This design was run with a modified .lib file in place of the original IHP SG13G2 PDK's. Gate delays, capacitances and power were changed (see the excerpt below), so these are not the results of the original IHP SG13G2. The PDK's .lef, .gds and wire RC files are unchanged.

[src/rtl/jedro_1_irq_ctrl_pkg.sv]
// Shared constants for the jedro_1 machine-mode interrupt controller:
// mcause exception codes and FSM state encodings.
package jedro_1_irq_ctrl_pkg;

    // Low five bits of mcause; the interrupt bit is added where the width is known.
    localparam logic [4:0] CSR_MCAUSE_MSI = 5'd3;
    localparam logic [4:0] CSR_MCAUSE_MTI = 5'd7;
    localparam logic [4:0] CSR_MCAUSE_MEI = 5'd11;

    localparam int unsigned IRQ_FSM_WIDTH = 2;

    typedef enum logic [IRQ_FSM_WIDTH-1:0] {
        StIdle    = 2'd0,
        StPending = 2'd1,
        StTaken   = 2'd2,
        StHandler = 2'd3
    } irq_state_e;

endpackage

[src/rtl/jedro_1_sync.sv]
// N-stage single-bit synchroniser with synchronous active-high clear.
// STAGES = 0 passes the input straight through for already-synchronous sources.
module jedro_1_sync #(
    parameter int unsigned STAGES = 2
) (
    input  logic clk_i,
    input  logic clr_i,
    input  logic d_i,
    output logic q_o
);

    if (STAGES == 0) begin : g_bypass
        assign q_o = d_i;
    end else begin : g_sync
        logic [STAGES-1:0] ff_q;

        always_ff @(posedge clk_i) begin
            if (clr_i) begin
                ff_q <= '0;
            end else begin
                ff_q[0] <= d_i;
                for (int i = 1; i < int'(STAGES); i++) begin
                    ff_q[i] <= ff_q[i-1];
                end
            end
        end

        assign q_o = ff_q[STAGES-1];
    end

endmodule

[src/rtl/jedro_1_irq_ctrl.sv]
// Machine-mode interrupt controller: synchronises and qualifies the three interrupt
// lines, then schedules one trap entry at a clean instruction boundary until MRET.
module jedro_1_irq_ctrl
    import jedro_1_irq_ctrl_pkg::*;
#(
    parameter int unsigned DATA_WIDTH  = 32,
    parameter int unsigned SYNC_STAGES = 2
) (
    input  logic                  clk_i,
    input  logic                  rst_i,
    input  logic                  sw_irq_i,
    input  logic                  timer_irq_i,
    input  logic                  ext_irq_i,
    input  logic                  mstatus_mie_i,
    input  logic                  mie_msie_i,
    input  logic                  mie_mtie_i,
    input  logic                  mie_meie_i,
    input  logic                  instr_boundary_i,
    input  logic                  exc_pending_i,
    input  logic                  mret_i,
    input  logic [DATA_WIDTH-1:0] curr_pc_i,
    output logic [2:0]            irq_pending_o,
    output logic                  irq_req_o,
    output logic                  irq_take_o,
    output logic [DATA_WIDTH-1:0] irq_cause_o,
    output logic [DATA_WIDTH-1:0] irq_epc_o
);

    logic msip, mtip, meip;
    logic [2:0] qual;
    logic       any_qual;
    logic [DATA_WIDTH-1:0] sel_cause;

    irq_state_e state_q;
    logic req_q, take_q;
    logic [DATA_WIDTH-1:0] cause_q, epc_q;

    jedro_1_sync #(.STAGES(SYNC_STAGES)) u_sync_msi (
        .clk_i (clk_i),
        .clr_i (rst_i),
        .d_i   (sw_irq_i),
        .q_o   (msip)
    );

    jedro_1_sync #(.STAGES(SYNC_STAGES)) u_sync_mti (
        .clk_i (clk_i),
        .clr_i (rst_i),
        .d_i   (timer_irq_i),
        .q_o   (mtip)
    );

    jedro_1_sync #(.STAGES(SYNC_STAGES)) u_sync_mei (
        .clk_i (clk_i),
        .clr_i (rst_i),
        .d_i   (ext_irq_i),
        .q_o   (meip)
    );

    assign irq_pending_o = {meip, mtip, msip};
    assign qual          = irq_pending_o & {mie_meie_i, mie_mtie_i, mie_msie_i}
                           & {3{mstatus_mie_i}};
    assign any_qual      = |qual;

    // Priority MEI > MSI > MTI; only consumed when any_qual is set.
    always_comb begin
        sel_cause                 = '0;
        sel_cause[DATA_WIDTH-1]   = 1'b1;
        if (qual[2]) begin
            sel_cause[4:0] = CSR_MCAUSE_MEI;
        end else if (qual[0]) begin
            sel_cause[4:0] = CSR_MCAUSE_MSI;
        end else begin
            sel_cause[4:0] = CSR_MCAUSE_MTI;
        end
    end

    always_ff @(posedge clk_i) begin
        if (rst_i) begin
            state_q <= StIdle;
            req_q   <= 1'b0;
            take_q  <= 1'b0;
            cause_q <= '0;
            epc_q   <= '0;
        end else begin
            take_q <= 1'b0;
            case (state_q)
                StIdle: begin
                    if (any_qual) begin
                        state_q <= StPending;
                        req_q   <= 1'b1;
                    end
                end
                StPending: begin
                    if (!any_qual) begin
                        state_q <= StIdle;
                        req_q   <= 1'b0;
                    end else if (instr_boundary_i && !exc_pending_i) begin
                        state_q <= StTaken;
                        req_q   <= 1'b0;
                        take_q  <= 1'b1;
                        cause_q <= sel_cause;
                        epc_q   <= curr_pc_i;
                    end
                end
                // mret_i here is illegal and deliberately ignored.
                StTaken:   state_q <= StHandler;
                StHandler: begin
                    if (mret_i) begin
                        state_q <= StIdle;
                    end
                end
                default: begin
                    state_q <= StIdle;
                    req_q   <= 1'b0;
                end
            endcase
        end
    end

    assign irq_req_o   = req_q;
    assign irq_take_o  = take_q;
    assign irq_cause_o = cause_q;
    assign irq_epc_o   = epc_q;

endmodule

[config.mk]
export PLATFORM = ihp-sg13g2
export DESIGN_NAME = jedro_1_irq_ctrl
export DESIGN_NICKNAME = d
export VERILOG_FILES = /design/src/rtl/jedro_1_irq_ctrl_pkg.sv /design/src/rtl/jedro_1_sync.sv /design/src/rtl/jedro_1_irq_ctrl.sv
export SDC_FILE = /design/constraint.sdc
export NUM_CORES = 1
export LEC_CHECK = 0
export BUFFER_PORTS_ARGS = -buffer_cell sg13g2_buf_2
export CORE_MARGIN = 20
export CORE_UTILIZATION = 49
export CTS_CLUSTER_DIAMETER = 80
export DETAILED_ROUTE_END_ITERATION = 10
export LIB_FILES = /design/modified/sg13g2_stdcell_typ_1p20V_25C.lib
export MAX_ROUTING_LAYER = Metal4
export PLACE_DENSITY = 0.94
export SLEW_MARGIN = 0
export SYNTH_ARGS = -nofsm -noshare
export SYNTH_HDL_FRONTEND = slang
export SYNTH_SLANG_ARGS = --single-unit
[constraint.sdc]
create_clock -name clk_i -period 0.99 [get_ports clk_i]
set_clock_uncertainty 0.15 [all_clocks]
set_input_delay 0.297 -clock clk_i [delete_from_list [all_inputs] [get_ports clk_i]]
set_output_delay 0.297 -clock clk_i [all_outputs]
set_load 0.01 [all_outputs]
[ihp-sg13g2_excerpts/config.mk]
# From ihp-sg13g2/config.mk (excerpt)
# A value set with ?= is a default, which the design's own settings replace.
export DONT_USE_CELLS += \
sg13g2_lgcp_1 \
sg13g2_sighold \
sg13g2_slgcp_1 \
sg13g2_dfrbp_2
export MIN_ROUTING_LAYER    ?= Metal2
export MAX_ROUTING_LAYER    ?= Metal5
[ihp-sg13g2_excerpts/tech.lef]
# From ihp-sg13g2/lef/sg13g2_tech.lef (excerpt)
LAYER Metal2
  TYPE ROUTING ;
  DIRECTION VERTICAL ;
  PITCH 0.48 ;
  WIDTH 0.20 ;
END Metal2
LAYER Metal3
  TYPE ROUTING ;
  DIRECTION HORIZONTAL ;
  PITCH 0.42 ;
  WIDTH 0.20 ;
END Metal3
LAYER Metal4
  TYPE ROUTING ;
  DIRECTION VERTICAL ;
  PITCH 0.48 ;
  WIDTH 0.20 ;
END Metal4
LAYER Metal5
  TYPE ROUTING ;
  DIRECTION HORIZONTAL ;
  PITCH 0.42 ;
  WIDTH 0.20 ;
END Metal5
# From ihp-sg13g2/lef/sg13g2_stdcell.lef (excerpt)
SITE CoreSite
  CLASS CORE ;
  SIZE 0.48 BY 3.78 ;
END CoreSite
[ihp-sg13g2_excerpts/setRC.tcl]
# From ihp-sg13g2/setRC.tcl (excerpt)
# Resistance in kohm and capacitance in pF, per um of wire. Final timing uses extracted values instead.
set_layer_rc -layer Metal2 -resistance 2.53519E-03 -capacitance 1.69121E-04
set_layer_rc -layer Metal3 -resistance 1.54329E-03 -capacitance 1.82832E-04
set_layer_rc -layer Metal4 -resistance 6.31424E-04 -capacitance 1.66454E-04
set_layer_rc -layer Metal5 -resistance 6.84051E-04 -capacitance 8.57431E-05
set_wire_rc -signal -resistance 2.07259E-03 -capacitance 1.73072E-04
set_wire_rc -clock -resistance 2.48603E-03 -capacitance 1.44812E-04
[ihp-sg13g2_excerpts/modified/cells.lib]
/* modified .lib: these are not the original PDK's values */
/* Excerpt of the modified library that the flow read. Cells: for some kinds of gate, the type with
   the most instances after synthesis (run 1). Some cells of the worst setup path after layout (run
   1) are included. Some of that path's arcs have their delay table, with only the index points near
   the path's slews and loads. Where several tables fit an arc's edges, the slowest sets its delay;
   tables that set no delay on this path are left out. Further tables are examples, with their first
   few index points only. Everything else is left out. */
/* /design/modified/sg13g2_stdcell_typ_1p20V_25C.lib (modified) */
library (sg13g2_stdcell_typ_1p20V_25C) {
  delay_model : table_lookup;
  capacitive_load_unit (1,pf);
  leakage_power_unit : "1pW";
  time_unit : "1ns";
  voltage_unit : "1V";
  nom_voltage : 1.2;
  power_lut_template (POWER_7x7ds1) {
    variable_1 : input_transition_time;
    variable_2 : total_output_net_capacitance;
  }
  lu_table_template (TIMING_DELAY_7x7ds1) {
    variable_1 : input_net_transition;
    variable_2 : total_output_net_capacitance;
  }
  power_lut_template (passive_POWER_7x1ds1) {
    variable_1 : input_transition_time;
  }
  cell (sg13g2_a21oi_1) {
    area : 9.072;
    cell_leakage_power : 138.517;
    pin (Y) {
      direction : "output";
      function : "!((A1*A2)+B1)";
      timing () {
        related_pin : "A1";
        timing_sense : negative_unate;
        timing_type : combinational;
        cell_rise (TIMING_DELAY_7x7ds1) {
          index_1 ("0.0186, 0.0966, 0.174");
          index_2 ("0.001, 0.0234, 0.039");
          values ( \
            "0.0389355, 0.148323, 0.223051", \
            "0.0602977, 0.175264, 0.250344", \
            "0.0719914, 0.197915, 0.27395" \
          );
        }
      }
    }
    pin (A1) {
      direction : "input";
      capacitance : 0.00283308;
    }
    pin (A2) {
      direction : "input";
      capacitance : 0.00286652;
    }
    pin (B1) {
      direction : "input";
      capacitance : 0.00270559;
    }
  }
  cell (sg13g2_and2_1) {
    area : 9.072;
    cell_leakage_power : 136.234;
    pin (X) {
      direction : "output";
      function : "(A*B)";
      timing () {
        related_pin : "B";
        timing_sense : positive_unate;
        timing_type : combinational;
        cell_rise (TIMING_DELAY_7x7ds1) {
          index_1 ("0.0186, 0.0966");
          index_2 ("0.001, 0.0234, 0.039");
          values ( \
            "0.0361408, 0.0712506, 0.0934815", \
            "0.0519088, 0.0874211, 0.109681" \
          );
        }
      }
    }
    pin (A) {
      direction : "input";
      capacitance : 0.00294937;
    }
    pin (B) {
      direction : "input";
      capacitance : 0.0029419;
    }
  }
  cell (sg13g2_buf_1) {
    area : 7.2576;
    cell_leakage_power : 131.277;
    pin (X) {
      direction : "output";
      function : "A";
    }
    pin (A) {
      direction : "input";
      capacitance : 0.00224076;
    }
  }
  cell (sg13g2_buf_8) {
    area : 23.5872;
    pin (X) {
      direction : "output";
      function : "A";
      timing () {
        related_pin : "A";
        timing_sense : positive_unate;
        timing_type : combinational;
        cell_rise (TIMING_DELAY_7x7ds1) {
          index_1 ("0.0186, 0.0966");
          index_2 ("0.001, 0.1872, 0.312");
          values ( \
            "0.0284939, 0.0656426, 0.0880148", \
            "0.047776, 0.0855245, 0.107821" \
          );
        }
      }
    }
    pin (A) {
      direction : "input";
      capacitance : 0.00848012;
    }
  }
  cell (sg13g2_dfrbpq_1) {
    area : 48.9888;
    cell_leakage_power : 724.933;
    pin (Q) {
      direction : "output";
      function : "IQ";
      timing () {
        related_pin : "CLK";
        timing_sense : non_unate;
        timing_type : rising_edge;
        cell_rise (TIMING_DELAY_7x7ds1) {
          index_1 ("0.0186, 0.0966, 0.174");
          index_2 ("0.001, 0.0234");
          values ( \
            "0.103166, 0.146227", \
            "0.127963, 0.171403", \
            "0.144904, 0.188265" \
          );
        }
      }
    }
    pin (CLK) {
      direction : "input";
      capacitance : 0.00326822;
      internal_power () {
        rise_power (passive_POWER_7x1ds1) {
          index_1 ("0.0186, 0.0966");
          values ( \
            "0.0149132, 0.0143917" \
          );
        }
      }
    }
    pin (D) {
      direction : "input";
      capacitance : 0.00167515;
    }
    pin (RESET_B) {
      direction : "input";
      capacitance : 0.00600226;
    }
    ff (IQ,IQN) {
      clear : "RESET_B'";
      clocked_on : "CLK";
      next_state : "D";
    }
  }
  cell (sg13g2_inv_1) {
    area : 5.4432;
    cell_leakage_power : 71.1936;
    pin (Y) {
      direction : "output";
      function : "!(A)";
      timing () {
        related_pin : "A";
        timing_sense : negative_unate;
        timing_type : combinational;
        cell_rise (TIMING_DELAY_7x7ds1) {
          index_1 ("0.0186, 0.0966");
          index_2 ("0.001, 0.0234, 0.039");
          values ( \
            "0.0125445, 0.0517871, 0.0781636", \
            "0.0242984, 0.0777012, 0.105129" \
          );
        }
      }
    }
    pin (A) {
      direction : "input";
      capacitance : 0.00344094;
    }
  }
  cell (sg13g2_mux2_1) {
    area : 18.144;
    cell_leakage_power : 367.045;
    pin (X) {
      direction : "output";
      function : "(!S*A0)+(S*A1)";
      timing () {
        related_pin : "S";
        timing_sense : negative_unate;
        timing_type : combinational;
        when : "(A0 * !A1)";
        cell_fall (TIMING_DELAY_7x7ds1) {
          index_1 ("0.0186, 0.0966, 0.174");
          index_2 ("0.001, 0.0234, 0.039");
          values ( \
            "0.1095, 0.1617, 0.190241", \
            "0.135874, 0.188018, 0.216654", \
            "0.15268, 0.204731, 0.233485" \
          );
        }
      }
      internal_power () {
        related_pin : "S";
        rise_power (POWER_7x7ds1) {
          index_1 ("0.0186, 0.0966");
          index_2 ("0.001, 0.0234, 0.039");
          values ( \
            "0.00980291, 0.010214, 0.0102437", \
            "0.00970426, 0.0100945, 0.0101575" \
          );
        }
      }
    }
    pin (A0) {
      direction : "input";
      capacitance : 0.00311422;
    }
    pin (A1) {
      direction : "input";
      capacitance : 0.00323076;
    }
    pin (S) {
      direction : "input";
      capacitance : 0.00565635;
    }
  }
  cell (sg13g2_nand2b_1) {
    area : 9.072;
    cell_leakage_power : 182.638;
    pin (Y) {
      direction : "output";
      function : "!(!A_N*B)";
    }
    pin (A_N) {
      direction : "input";
      capacitance : 0.00257851;
    }
    pin (B) {
      direction : "input";
      capacitance : 0.00347918;
    }
  }
  cell (sg13g2_nand3b_1) {
    area : 12.7008;
    pin (Y) {
      direction : "output";
      function : "!(!A_N*B*C)";
      timing () {
        related_pin : "A_N";
        timing_sense : positive_unate;
        timing_type : combinational;
        cell_fall (TIMING_DELAY_7x7ds1) {
          index_1 ("0.0186, 0.0966");
          index_2 ("0.001, 0.0234");
          values ( \
            "0.0533037, 0.14984", \
            "0.0753963, 0.171946" \
          );
        }
      }
    }
    pin (A_N) {
      direction : "input";
      capacitance : 0.00255594;
    }
    pin (B) {
      direction : "input";
      capacitance : 0.00341905;
    }
    pin (C) {
      direction : "input";
      capacitance : 0.00343832;
    }
  }
  cell (sg13g2_nor2b_1) {
    area : 9.072;
    cell_leakage_power : 200.597;
    pin (Y) {
      direction : "output";
      function : "!(A+!B_N)";
      internal_power () {
        related_pin : "B_N";
        rise_power (POWER_7x7ds1) {
          index_1 ("0.0186, 0.0966");
          index_2 ("0.001, 0.0234, 0.039");
          values ( \
            "0.00414755, 0.00430654, 0.00429519", \
            "0.00405284, 0.00425635, 0.0043454" \
          );
        }
      }
    }
    pin (A) {
      direction : "input";
      capacitance : 0.00333277;
    }
    pin (B_N) {
      direction : "input";
      capacitance : 0.00258316;
    }
  }
  cell (sg13g2_nor3_2) {
    area : 16.3296;
    pin (Y) {
      direction : "output";
      function : "!(A+B+C)";
      timing () {
        related_pin : "C";
        timing_sense : negative_unate;
        timing_type : combinational;
        cell_rise (TIMING_DELAY_7x7ds1) {
          index_1 ("0.0186, 0.0966");
          index_2 ("0.001, 0.0468, 0.078");
          values ( \
            "0.022686, 0.124228, 0.191472", \
            "0.0340684, 0.138591, 0.206187" \
          );
        }
      }
    }
    pin (A) {
      direction : "input";
      capacitance : 0.00656605;
    }
    pin (B) {
      direction : "input";
      capacitance : 0.00655705;
    }
    pin (C) {
      direction : "input";
      capacitance : 0.00635191;
    }
  }
  cell (sg13g2_o21ai_1) {
    area : 9.072;
    cell_leakage_power : 196.292;
    pin (Y) {
      direction : "output";
      function : "!((A1+A2)*B1)";
      timing () {
        related_pin : "A1";
        timing_sense : negative_unate;
        timing_type : combinational;
        cell_rise (TIMING_DELAY_7x7ds1) {
          index_1 ("0.0186, 0.0966, 0.174");
          index_2 ("0.001, 0.0234");
          values ( \
            "0.0574837, 0.192319", \
            "0.0819995, 0.220188", \
            "0.0979402, 0.244038" \
          );
        }
      }
    }
    pin (A1) {
      direction : "input";
      capacitance : 0.00441673;
    }
    pin (A2) {
      direction : "input";
      capacitance : 0.00437619;
    }
    pin (B1) {
      direction : "input";
      capacitance : 0.00420462;
    }
  }
  cell (sg13g2_tiehi) {
    area : 7.2576;
    cell_leakage_power : 60.3887;
    pin (L_HI) {
      direction : "output";
      function : "1";
    }
  }
}
# results with the modified .lib
==> Word level (Yosys, flattened, before mapping) <==
Cells that the tools add are included.
{ "op_classes": {"n_eq_ne": 6, "mux": 12, "n_bitwise": 4, "reduce_logical": 9} }
{ "ops": {"columns": ["op", "n"], "rows": [
  ["$reduce_and 3->1", 3],
  ["$mux 2", 4],
  ["$pmux 2 s4", 1],
  ["$and 3x3->3", 2],
  ["$reduce_or 3->1", 2],
  ["$eq 2x2->1 const B", 2],
  ["$mux 1", 4],
  ["$mux 4", 1],
  ["$ne 2x2->1 const B", 2],
  ["$mux 3", 1],
  ["$ne 3x3->1 const B", 1],
  ["$eq 2x1->1 const B", 1],
  ["$logic_not 2->1", 1],
  ["$not 1->1", 2],
  ["$pmux 1 s2", 1],
  ["$reduce_bool 2->1", 1],
  ["$logic_and 1x1->1", 1],
  ["$logic_not 1->1", 1]
]} }
{ "word_totals": {"register_bits": 48, "in_bits": 44, "out_inout_bits": 69, "elab_cells": 39} }

==> Logic depth before layout (Yosys ltp) <==
Gate-level depths: netlist (run 1).
{ "depth": {"word_depth": 5, "ltp_mapped": 6, "ltp_nobuf": 4} }

==> Hierarchy <==
Synthesis (run 1) repeated with hierarchy kept, for this count alone.
{ "unflattened": {"cells_unflattened": 232, "area_unflattened_um2": 3930.0} }
{ "by_module_without_submodules": {"columns": ["mod", "n_inst", "cells_each", "area_per_inst_um2", "seq_area_each_um2"], "rows": [
  ["jedro_1_irq_ctrl", 1, 217, 3559.8, 1910.6],
  ["jedro_1_sync", 3, 5, 123.4, 98.0]
]} }

==> Worst setup path before layout (run 1) <==
OpenSTA, ideal clock, no wires.
{ "synth_path": {"kind": "input-to-reg", "startpoint": "input exc_pending_i", "endpoint": "register epc_q[0] (netlist: irq_epc_o[0])", "arrival_time_ns": 0.685, "required_time_ns": 0.761, "path_slack_ns": 0.076, "stages": 6, "path_buffers": 2, "cell_sequence": "nand3b_1 > nor3_2 > and2_1 > buf_8 > buf_16 > mux2_1"} }
{ "synth_via": {"elab_chain_len": 3} }
{ "synth_lines": {"columns": ["element", "line_no", "text"], "rows": [
  ["start: declaration", "jedro_1_irq_ctrl.sv:19", "input logic exc_pending_i,"],
  ["$logic_not 1->1", "jedro_1_irq_ctrl.sv:97", "end else if (instr_boundary_i && !exc_pending_i) begin"],
  ["$logic_and 1x1->1", "jedro_1_irq_ctrl.sv:97", null],
  ["$reduce_and 3->1 (no source line)", null, null],
  ["end signal: assignment", "jedro_1_irq_ctrl.sv:102", "epc_q <= curr_pc_i;"],
  ["end: declaration", "jedro_1_irq_ctrl.sv:36", "logic [DATA_WIDTH-1:0] cause_q, epc_q;"]
]} }
No other way between the ends.
A chain may end at the register's enable or synchronous reset.

==> Worst setup path after layout (run 1) <==
{ "layout_path": {"startpoint": "input exc_pending_i", "endpoint": "register epc_q[29] (netlist: irq_epc_o[29])"} }
The elaborated chain is that of the path after synthesis.

==> The excerpt's cells in the synthesized netlist (run 1) <==
{ "synth_cell_usage": {"columns": ["lib_cell", "n", "total_area_um2"], "rows": [
  ["nor2b_1", 71, 644.1],
  ["dfrbpq_1", 45, 2204.5],
  ["buf_1", 41, 297.6],
  ["mux2_1", 29, 526.2],
  ["inv_1", 5, 27.2],
  ["a21oi_1", 3, 27.2],
  ["nand2b_1", 3, 27.2],
  ["and2_1", 2, 18.1],
  ["o21ai_1", 2, 18.1],
  ["buf_8", 1, 23.6],
  ["nor3_2", 1, 16.3],
  ["nand3b_1", 1, 12.7],
  ["tiehi", 1, 7.3],
  ["types not in the excerpt (11)", 20, 330.2],
  ["total", 225, 4180.3]
]} }

==> Slew, load and delay along the final worst setup path (run 1) <==
Loads are pin plus wire capacitance. Wire resistance can move a delay away from a plain table lookup.
{ "layout_launch": {"kind": "input-to-reg", "input_arrival_ns": 0.2970} }
{ "layout_path_arcs": {"columns": ["lib_cell", "pins", "edge_in_out", "input_wire_delay_ns", "input_transition_ns", "fanout", "output_load_pF", "arc_delay_ns", "t_out_ns"], "rows": [
  ["buf_2", "A to X", "fall to fall", 0.0001, 0.0003, 2, 0.0098, 0.0328, 0.3299],
  ["nand3b_1", "A_N to Y", "fall to fall", 0.0001, 0.0138, 2, 0.0099, 0.0901, 0.4201],
  ["nor3_2", "C to Y", "fall to rise", 0.0001, 0.0736, 2, 0.0116, 0.0546, 0.4748],
  ["and2_1", "B to X", "rise to rise", 0.0002, 0.0544, 2, 0.0127, 0.0618, 0.5368],
  ["buf_2", "A to X", "rise to rise", 0.0001, 0.0320, 4, 0.0350, 0.0580, 0.5949],
  ["buf_8", "A to X", "rise to rise", 0.0007, 0.0409, 7, 0.0498, 0.0435, 0.6391],
  ["mux2_1", "S to X", "rise to fall", 0.0007, 0.0192, 1, 0.0044, 0.1177, 0.7575]
]} }
{ "layout_capture": {"arrival_time_ns": 0.7575, "required_time_ns": 0.8694, "path_slack_ns": 0.1119} }

# results with the modified .lib
==> results.py, run 1 <==
metrics = {
    "finish": {
        "syn_to_final_growth_pct": 29.17,
        "fin_area_um2": 5400,
        "regArea_um2": 2205,
        "nFillCells": 405,
        "final_common_cell": "buf_2",
        "mostFrequentLayoutCells": "buf_2 (91), nor2b_1 (71), dfrbpq_1 (45), tiehi (45), mux2_1 (29)",
        "diodes": 0,
        "multi_input_area_um2": 1477,
        "drive_above_1_share_pct": 29.38,
        "nNetsFinal": 414,
    },
    "placed_design": {
        "place_ws_ns": -0.002109,
        "port_buffers": 85,
        "post-dp-hpwl_mm": 7.084,
        "place.gp.congestion": 0.6655,
        "postPlaceCellArea_um2": 5253,
    },
    "power": {
        "p_int_mw": 3.935,
        "combinationalPowerShare_pct": 5.3,
        "netSwitchingFraction_pct": 12.08,
        "p_switching_mw": 0.5408,
        "p_per_area_nw_per_um2": 829.0,
        "clkPwrFrac_pct": 19.7,
        "p_leak_nw": 221.4,
        "seq_power_share_pct": 75.0,
        "vdd_ir_drop_max_mv": 9.122,
    },
    "clocking": {
        "cts_tree": "built",
        "hold_buffers": 0,
        "post-cts-setup-buffers": 0,
        "cts_htree_levels": 3,
        "cts-resized-gates": 0,
        "cts.sinks": 45,
        "cts_buffer_depth": 2,
        "path_clk_slew_ns": 0.02,
        "clk_latency_ns": 0.11,
        "numCtsBuffers": 9,
        "cts-root-buf": "buf_4",
    },
    "floorplanning": {
        "ios": 113,
        "dieArea_um2": 17520,
        "coreArea_um2": 8012,
        "initial_core_util_pct": 52.17,
        "row_count": 23,
        "die_y_um": 132.4,
        "die_w_um": 132.4,
        "taps": 0,
    },
    "synth": {
        "syn_avg_cell_area_um2": 18.58,
        "ys_seq_elements": 45,
        "synthDistinctLibCells": 24,
        "seq_area_frac_synth_pct": 52.73,
        "yosys_warnings": 1,
        "syn_area_um2": 4180,
        "netlist_instances": 225,
    },
    "drt": {
        "wire_per_inst_um": 22.59,
        "via_per_inst": 4.547,
        "drtPass1Iterations": 4,
        "ant_nets": 0,
        "drc": 0,
        "drt_iter0_markers": 96,
        "wirelength_mm": 8.381,
        "dr_total_vias": 1687,
    },
    "critical_path": {
        "critical_path.startpoint": "exc_pending_i",
        "crit_fanout": 7,
        "startpoint_type": "primary input",
        "ff2ff_path_depth": 6,
        "critPathTopFamily": "simple AND/OR/NAND/NOR gates",
        "cp.arrival_ns": 0.76,
        "r2r-start": "state_q[0]$_SDFFE_PP0P_",
        "critPathSlowestCell": "mux2_1",
        "reg2reg_slack_ns": 0.20,
        "cp_slowest_stage_delay_ns": 0.12,
        "endpoint_kind": "flop",
        "crit_type": "primary input to flop",
        "crit_required_ns": 0.87,
        "path_buf_inv": 3,
        "crit_end": "irq_epc_o[29]$_SDFFE_PP0P_",
        "path_depth": 7,
        "regToRegEndpoint": "irq_epc_o[29]$_SDFFE_PP0P_",
        "cp_common_cell": "buf_2",
        "path_cells": "buf_2, nand3b_1, nor3_2, and2_1, buf_2, buf_8, mux2_1",
    },
    "global_route": {
        "grt_pass1_vias": 1903,
        "grt_usage_pct": 9.600,
        "grt_pass1_wl_mm": 12.85,
        "grt-ovfl-total": 0,
        "antenna_found_initial": 0,
        "grt_max_degree": 9,
    },
    "sta": {
        "setup-tns-final_ns": 0,
        "worst_slew_pin_slew_ns": 0.1117,
        "setup_violations": 0,
        "drv_fanout": 0,
        "min_period_ns": 0.8781,
        "drv_slew": 0,
        "hold_violations": 0,
        "fin_crit_sh_pct": 88.69,
        "rsz0062_at_grt": "false",
        "fmaxAchievable_mhz": 1139,
        "slew_headroom_pct": 95.55,
        "fin_ws_ns": 0.1119,
    },
    "worst_hold_path": {
        "worstHoldPathCells": 1,
        "hp-class": "flop to flop",
    },
    "flow_run": {
        "max-cap-violations": 0,
    },
    "outcome": {
        "outcome": "complete, no violations",
    },
}
==> power groups by stage <==
| stage | sequential [mW] | combinational [mW] | clock (mW) |
|---|---|---|---|
| after global placement | 3.38 | 0.221 | 0 |
| after global routing | 3.35 | 0.263 | 0.984 |
| after detailed placement | 3.38 | 0.226 | 0 |
| final | 3.36 | 0.235 | 0.884 |
| after floorplan | 3.38 | 0.150 | 0 |
| after CTS | 3.36 | 0.227 | 0.918 |
==> kinds of logic (layout without fill, tap and decap cells) <==
family / after synthesis / after routing / share of synthesized area (%)
simple gates: 87 / 87 / 19.01
buf+inv: 50 / 126 / 11.59
flops: 45 / 45 / 52.73
mux: 32 / 32 / 14.02
compound gates: 9 / 9 / 2.299
other cells: 2 / 72 / 0.3472
==> routing by layer <==
metal / vias up / track usage, % / routed length, um
Metal1: 944 / - / -
Metal2: 714 / 18.35 / 4720
Metal3: 29 / 10.24 / 3420
Metal4: 0 / 0 / 241
Metal5: - / - / 0
==> Yosys cell counts (all sizes together) <==
master | n | share of area, %
nor2b | 71 | 15
inv | 5 | 0.65
dfrbpq | 45 | 53
nor3 | 1 | 0.39
nand2 | 3 | 0.61
a221oi | 1 | 0.35
o21ai | 2 | 0.43
nand3 | 2 | 0.43
mux2 | 32 | 14
a22oi | 1 | 0.26
tiehi | 1 | 0.17
a21o | 2 | 0.61
buf | 45 | 11
nand4 | 1 | 0.26
a21oi | 3 | 0.65
nor2 | 3 | 0.52
nand3b | 1 | 0.30
tielo | 1 | 0.17
nand2b | 3 | 0.65
and2 | 2 | 0.43
==> registers in the layout, indices dropped and copies added (netlist names) <==
name	cells
irq_req_o	1
state_q	2
u_sync_mti.g_sync.ff_q	2
u_sync_mei.g_sync.ff_q	2
irq_cause_o	3
irq_take_o	1
irq_epc_o	32
u_sync_msi.g_sync.ff_q	2
==> worst min path at each step <==
stage                                               startpoint                                    to  slack, ns
after global routing      u_sync_msi.g_sync.ff_q[0]$_SDFF_PP0_  u_sync_msi.g_sync.ff_q[1]$_SDFF_PP0_       0.02
after global placement    u_sync_mti.g_sync.ff_q[0]$_SDFF_PP0_  u_sync_mti.g_sync.ff_q[1]$_SDFF_PP0_     0.0007
final                     u_sync_msi.g_sync.ff_q[0]$_SDFF_PP0_  u_sync_msi.g_sync.ff_q[1]$_SDFF_PP0_      0.008
after floorplan           u_sync_mei.g_sync.ff_q[0]$_SDFF_PP0_  u_sync_mei.g_sync.ff_q[1]$_SDFF_PP0_     0.0001
after CTS                 u_sync_msi.g_sync.ff_q[0]$_SDFF_PP0_  u_sync_msi.g_sync.ff_q[1]$_SDFF_PP0_      0.009
after detailed placement  u_sync_msi.g_sync.ff_q[0]$_SDFF_PP0_  u_sync_msi.g_sync.ff_q[1]$_SDFF_PP0_      0.005
==> layout make-up <==
| class | instances | area share, % |
|---|---|---|
| sequential | 45 | 40.83 |
| multi-input combinational | 128 | 27.35 |
| timing repair buffer | 109 | 18.92 |
| tie | 72 | 9.677 |
| clock buffer | 9 | 2.419 |
| inverter | 5 | 0.5040 |
| clock inverter | 3 | 0.3024 |
==> metrics by stage <==
stage / util, % / std cells / hold slack (ns) / total power [mW]
after CTS: 67.39 / 371 / 0.009070 / 4.501
after global placement: 65.56 / 359 / 0.0007478 / 3.600
final: 67.39 / 371 / 0.007721 / 4.476
after floorplan: - / 295 / 0.0001088 / 3.529
after detailed placement: 65.56 / 359 / 0.005118 / 3.606
after global routing: 67.39 / 371 / 0.01500 / 4.603
==> worst register-to-register path, stage delays in order, from the launching register on <==
cell and delay (ns):
dfrbpq_1 0.14, nand3b_1 0.09, nor3_2 0.05, and2_1 0.06, buf_2 0.06, buf_8 0.04, mux2_1 0.12
Note: power is estimated with default switching activity, not from simulation.
==> run 2: changes to the inputs <==
--- a/config.mk
+++ b/config.mk
@@ -11,2 +11,3 @@
 export CTS_CLUSTER_DIAMETER = 80
+export CTS_CLUSTER_SIZE = 7
 export DETAILED_ROUTE_END_ITERATION = 10
==> constraint.sdc (replaced) <==
create_clock -name clk_i -period 0.9 [get_ports clk_i]
set_clock_uncertainty 0.15 [all_clocks]
set_input_delay 0.09 -clock clk_i [delete_from_list [all_inputs] [get_ports clk_i]]
set_output_delay 0.09 -clock clk_i [all_outputs]
set_load 0.01 [all_outputs]
# results with the modified .lib
==> run 2 against run 1 <==
  * Setup slack worse by 0.076 ns
  * Core utilization up 6.2 points
  * Highest routed layer unchanged
  * Via count up 6.7%
  * Largest power group unchanged
  * Clock power up 13%
  * Combinational power up 64%
==> results.py, run 2 (synthesis gave the netlist of run 1 again) <==
metrics = {
    "sta": {
        "slew_headroom_pct": 95.90,
        "min_period_ns": 0.8644,
        "setup-tns-final_ns": 0,
        "hold_slack_ns": 0.005220,
        "setup_violations": 0,
        "fin_crit_sh_pct": 96.04,
        "hold_violations": 0,
        "worst_slew_pin_slew_ns": 0.1029,
        "drv_fanout": 0,
        "fmaxAchievable_mhz": 1157,
        "drv_slew": 0,
        "fin_ws_ns": 0.03562,
        "rsz0062_at_grt": "false",
    },
    "drt": {
        "dr_total_vias": 1800,
        "ant_nets": 0,
        "drt_iter0_markers": 95,
        "drtPass1Iterations": 4,
        "wirelength_mm": 9.510,
        "drc": 0,
        "wire_per_inst_um": 23.60,
        "via_per_inst": 4.467,
    },
    "critical_path": {
        "crit_fanout": 8,
        "crit_type": "primary input to flop",
        "endpoint_kind": "flop",
        "startpoint_type": "primary input",
        "crit_required_ns": 0.78,
        "cp.arrival_ns": 0.74,
    },
    "clocking": {
        "path_clk_slew_ns": 0.02,
        "clk_latency_ns": 0.11,
        "cts-root-buf": "buf_4",
        "cts_htree_levels": 3,
        "cts_tree": "built",
        "numCtsBuffers": 9,
        "cts.sinks": 45,
        "cts_buffer_depth": 2,
    },
    "outcome": {
        "outcome": "complete, no violations",
    },
    "finish": {
        "mostFrequentLayoutCells": "buf_2 (88), nor2b_1 (71), dfrbpq_1 (45), tiehi (45), dlygate4sd3_1 (35)",
        "nNetsFinal": 446,
        "diodes": 0,
        "largest_reg_flops": 32,
        "fin_area_um2": 5895,
        "syn_to_final_growth_pct": 41.02,
        "drive_above_1_share_pct": 25.56,
        "final_common_cell": "buf_2",
    },
    "floorplanning": {
        "die_w_um": 132.4,
        "ios": 113,
        "dieArea_um2": 17520,
        "taps": 0,
        "initial_core_util_pct": 52.17,
        "row_count": 23,
        "die_y_um": 132.4,
        "coreArea_um2": 8012,
    },
    "power": {
        "vdd_ir_drop_max_mv": 6.401,
        "p_per_area_nw_per_um2": 860.5,
        "total_power_mw": 5.072,
        "p_leak_nw": 206.2,
    },
    "worst_hold_path": {
        "hp-class": "flop to flop",
    },
    "placed_design": {
        "place.gp.congestion": 0.6591,
        "place_ws_ns": 0.04573,
        "postPlaceCellArea_um2": 5160,
        "port_buffers": 85,
        "post-dp-hpwl_mm": 7.085,
    },
    "flow_run": {
        "max-cap-violations": 0,
    },
    "global_route": {
        "grt_max_degree": 9,
        "use_metal2_pct": 20.94,
        "grt_most_used_layer": "Metal2",
        "grt-ovfl-total": 0,
        "grt_pass1_wl_mm": 14.05,
        "use_metal3_pct": 9.812,
        "grt_usage_pct": 10.41,
        "antenna_found_initial": 0,
        "grt_pass1_vias": 1976,
        "grt_util_metal4_pct": 0.6728,
    },
}
-- run 2: cell count changes in the layout (fill, tap and decap cells not counted) --
cell	change
buf_1	+3
buf_2	-3
buf_8	-3
dlygate4sd3_1	+35
-- run 2: metrics by stage --
stage          instances  util (%)
2_1_floorplan        295         -
3_3_place_gp         354     64.40
3_5_place_dp         354     64.40
4_1_cts              400     73.17
5_1_grt              403     73.57
6_report             403     73.57
-- run 2: repair_timing --
item                       in CTS  in global routing
gates resized for setup         0                  0
hold endpoints to repair       33                  1
hold buffers                   34                  1
setup endpoints to repair       0                 15
setup buffers                   0                  2
-- run 2: final cells by class --
| class | count | area [um^2] |
|---|---|---|
| tie cells | 72 | 522.5 |
| multi-input cells | 128 | 1477 |
| repair buffers | 141 | 1517 |
| inverters | 5 | 27.22 |
| fillers | 353 | 2117 |
| flip-flops and latches | 45 | 2205 |
| clock buffers | 9 | 130.6 |
| clock inverters | 3 | 16.33 |
-- run 2: critical path, cell delays in order --
cell           delay (ns)
dlygate4sd3_1        0.18
buf_2                0.04
a22oi_1              0.05
buf_2                0.05
nand2_2              0.05
and2_1               0.06
buf_2                0.07
buf_8                0.05
mux2_1               0.11
-- run 2: worst paths after layout --
kind | endpoint | slack (ns) | depth (start not counted) | from
worst min-delay path | u_sync_mei.g_sync.ff_q[1]$_SDFF_PP0_ | 0.005 | 1 | u_sync_mei.g_sync.ff_q[0]$_SDFF_PP0_
worst max-delay path | irq_epc_o[21]$_SDFFE_PP0P_ | 0.04 | 9 | mie_meie_i
worst min register to register | u_sync_mei.g_sync.ff_q[1]$_SDFF_PP0_ | 0.005 | 1 | u_sync_mei.g_sync.ff_q[0]$_SDFF_PP0_
worst max register to register | irq_epc_o[21]$_SDFFE_PP0P_ | 0.04 | 6 | state_q[0]$_SDFFE_PP0P_
-- run 2: power breakdown --
part | switching, mW | internal [mW] | total (mW)
registers | 0.00505 | 3.69 | 3.69
clock network | 0.482 | 0.514 | 0.996
logic | 0.149 | 0.236 | 0.385
-- run 2: metal layers --
| metal | wire length [um] | vias up |
|---|---|---|
| Metal5 | 0 | - |
| Metal4 | 265 | 0 |
| Metal3 | 3562 | 30 |
| Metal2 | 5682 | 765 |
| Metal1 | - | 1005 |
==> run 3: changes to the inputs <==
Settings changed: CORE_UTILIZATION 49 to 46, PLACE_DENSITY 0.94 to 0.9.
# results with the modified .lib
==> run 3 against run 2 <==
  * Via count fell by 2.5%
  * Core utilization fell by 4.8 points
  * Non-clock buffer count stayed put
  * Final cell count unchanged
  * Combinational power decreased by 1%
  * Sequential power about the same
  * Cell area up 0.55%
  * Clock-buffer cell count did not move
  * First-iteration DRC count shrank 23%
  * Critical path depth is the same
  * Critical path type unchanged
  * Largest cell class unchanged
==> results.py, run 3 (synthesis gave the netlist of run 1 again) <==
metrics = {
    "floorplanning": {
        "die_w_um": 135.3,
        "dieArea_um2": 18310,
        "taps": 0,
        "ios": 113,
        "die_y_um": 135.3,
        "initial_core_util_pct": 48.48,
        "row_count": 24,
        "coreArea_um2": 8622,
    },
    "clocking": {
        "cts.sinks": 45,
        "cts_buffer_depth": 2,
        "cts-root-buf": "buf_4",
        "numCtsBuffers": 9,
        "cts_tree": "built",
        "clk_latency_ns": 0.11,
        "cts_htree_levels": 3,
        "path_clk_slew_ns": 0.02,
    },
    "critical_path": {
        "crit_required_ns": 0.78,
        "cp.arrival_ns": 0.72,
        "endpoint_kind": "flop",
        "critPathSlowestCell": "dlygate4sd3_1",
        "critPathTopFamily": "buffers and inverters",
        "cp_slowest_stage_delay_ns": 0.18,
        "crit_fanout": 8,
        "path_buf_inv": 5,
        "path_cells": "dlygate4sd3_1, buf_2, a22oi_1, buf_2, nand2_2, and2_2, buf_8, buf_8, mux2_1",
        "crit_type": "primary input to flop",
        "startpoint_type": "primary input",
    },
    "global_route": {
        "grt_max_degree": 9,
        "grt_pass1_vias": 1874,
        "grt_usage_pct": 9.743,
        "grt_pass1_wl_mm": 13.41,
        "antenna_found_initial": 0,
        "grt-ovfl-total": 0,
    },
    "placed_design": {
        "port_buffers": 85,
        "dp_cells": 354,
        "post-dp-hpwl_mm": 7.265,
        "place.gp.congestion": 0.6699,
    },
    "sta": {
        "worst_slew_pin_slew_ns": 0.09582,
        "hold_violations": 0,
        "drv_fanout": 0,
        "rsz0062_at_grt": "false",
        "fin_crit_sh_pct": 93.52,
        "drv_slew": 0,
        "fmaxAchievable_mhz": 1188,
        "min_period_ns": 0.8417,
        "setup_violations": 0,
        "slew_headroom_pct": 96.18,
        "setup-tns-final_ns": 0,
    },
    "drt": {
        "dr_total_vias": 1755,
        "wire_per_inst_um": 23.32,
        "ant_nets": 0,
        "wirelength_mm": 9.399,
        "drtPass1Iterations": 4,
        "drc": 0,
        "drt_iter0_markers": 73,
        "via_per_inst": 4.355,
    },
    "finish": {
        "drive_above_1_share_pct": 26.05,
        "instances_no_fill": 403,
        "mostFrequentLayoutCells": "buf_2 (87), nor2b_1 (71), dfrbpq_1 (45), tiehi (45), dlygate4sd3_1 (35)",
        "diodes": 0,
        "final_common_cell": "buf_2",
        "nNetsFinal": 446,
        "syn_to_final_growth_pct": 41.80,
        "largest_reg_flops": 32,
    },
    "outcome": {
        "outcome": "complete, no violations",
    },
    "power": {
        "vdd_ir_drop_max_mv": 5.570,
        "p_per_area_nw_per_um2": 854.2,
        "p_leak_nw": 241.5,
    },
    "flow_run": {
        "max-cap-violations": 0,
    },
    "worst_hold_path": {
        "hp-class": "flop to flop",
    },
}
-- run 3: routing by layer --
layer	share of wire, %	vias to the layer above	routed length (um)	GRT usage (%)
Metal2	63	727	5906	20.55
Metal4	2.3	0	213	0.2092
Metal5	0	-	0	-
Metal3	35	24	3279	8.778
Metal1	-	1004	-	-
-- run 3: power breakdown --
group	internal [mW]	switching, mW
combinational	0.235	0.146
clock	0.514	0.477
sequential	3.69	0.00501
total	4.44	0.628
-- run 3: area by class of cell --
class | instances | area [um^2]
inverters | 5 | 27.22
flip-flops and latches | 45 | 2205
clock buffers | 9 | 130.6
clock inverters | 3 | 16.33
multi-input cells | 128 | 1479
repair buffers | 141 | 1548
fillers | 413 | 2694
tie cells | 72 | 522.5
-- run 3: final timing paths --
kind | start | to | slack, ns | cells past startpoint
min reg2reg | u_sync_mti.g_sync.ff_q[0]$_SDFF_PP0_ | u_sync_mti.g_sync.ff_q[1]$_SDFF_PP0_ | 0.004 | 1
max reg2reg | state_q[0]$_SDFFE_PP0P_ | irq_epc_o[18]$_SDFFE_PP0P_ | 0.07 | 5
max | mie_meie_i | irq_epc_o[3]$_SDFFE_PP0P_ | 0.06 | 9
min | u_sync_mti.g_sync.ff_q[0]$_SDFF_PP0_ | u_sync_mti.g_sync.ff_q[1]$_SDFF_PP0_ | 0.004 | 1
-- run 3: metrics by stage --
stage | hold WS (ns) | cell area [um^2] | power (mW) | util (%) | worst slack (ns)
finish | 0.003606 | 5928 | 5.064 | 68.75 | 0.05831
global placement | 0.0005815 | 5191 | 3.953 | 60.21 | 0.07731
floorplan | -0.01096 | 4688 | 3.882 | - | 0.1659
detailed placement | 0.001327 | 5191 | 3.959 | 60.21 | 0.05572
global route | 0.0002176 | 5928 | 5.186 | 68.75 | 0.02122
CTS | 0.0003742 | 5877 | 5.071 | 68.16 | 0.007762
-- run 3: repair_timing --
item	in CTS	in global routing
gates resized for setup	0	1
hold buffers	33	2
setup buffers	0	2
endpoints found under the hold margin	34	2
setup endpoints to repair	0	23
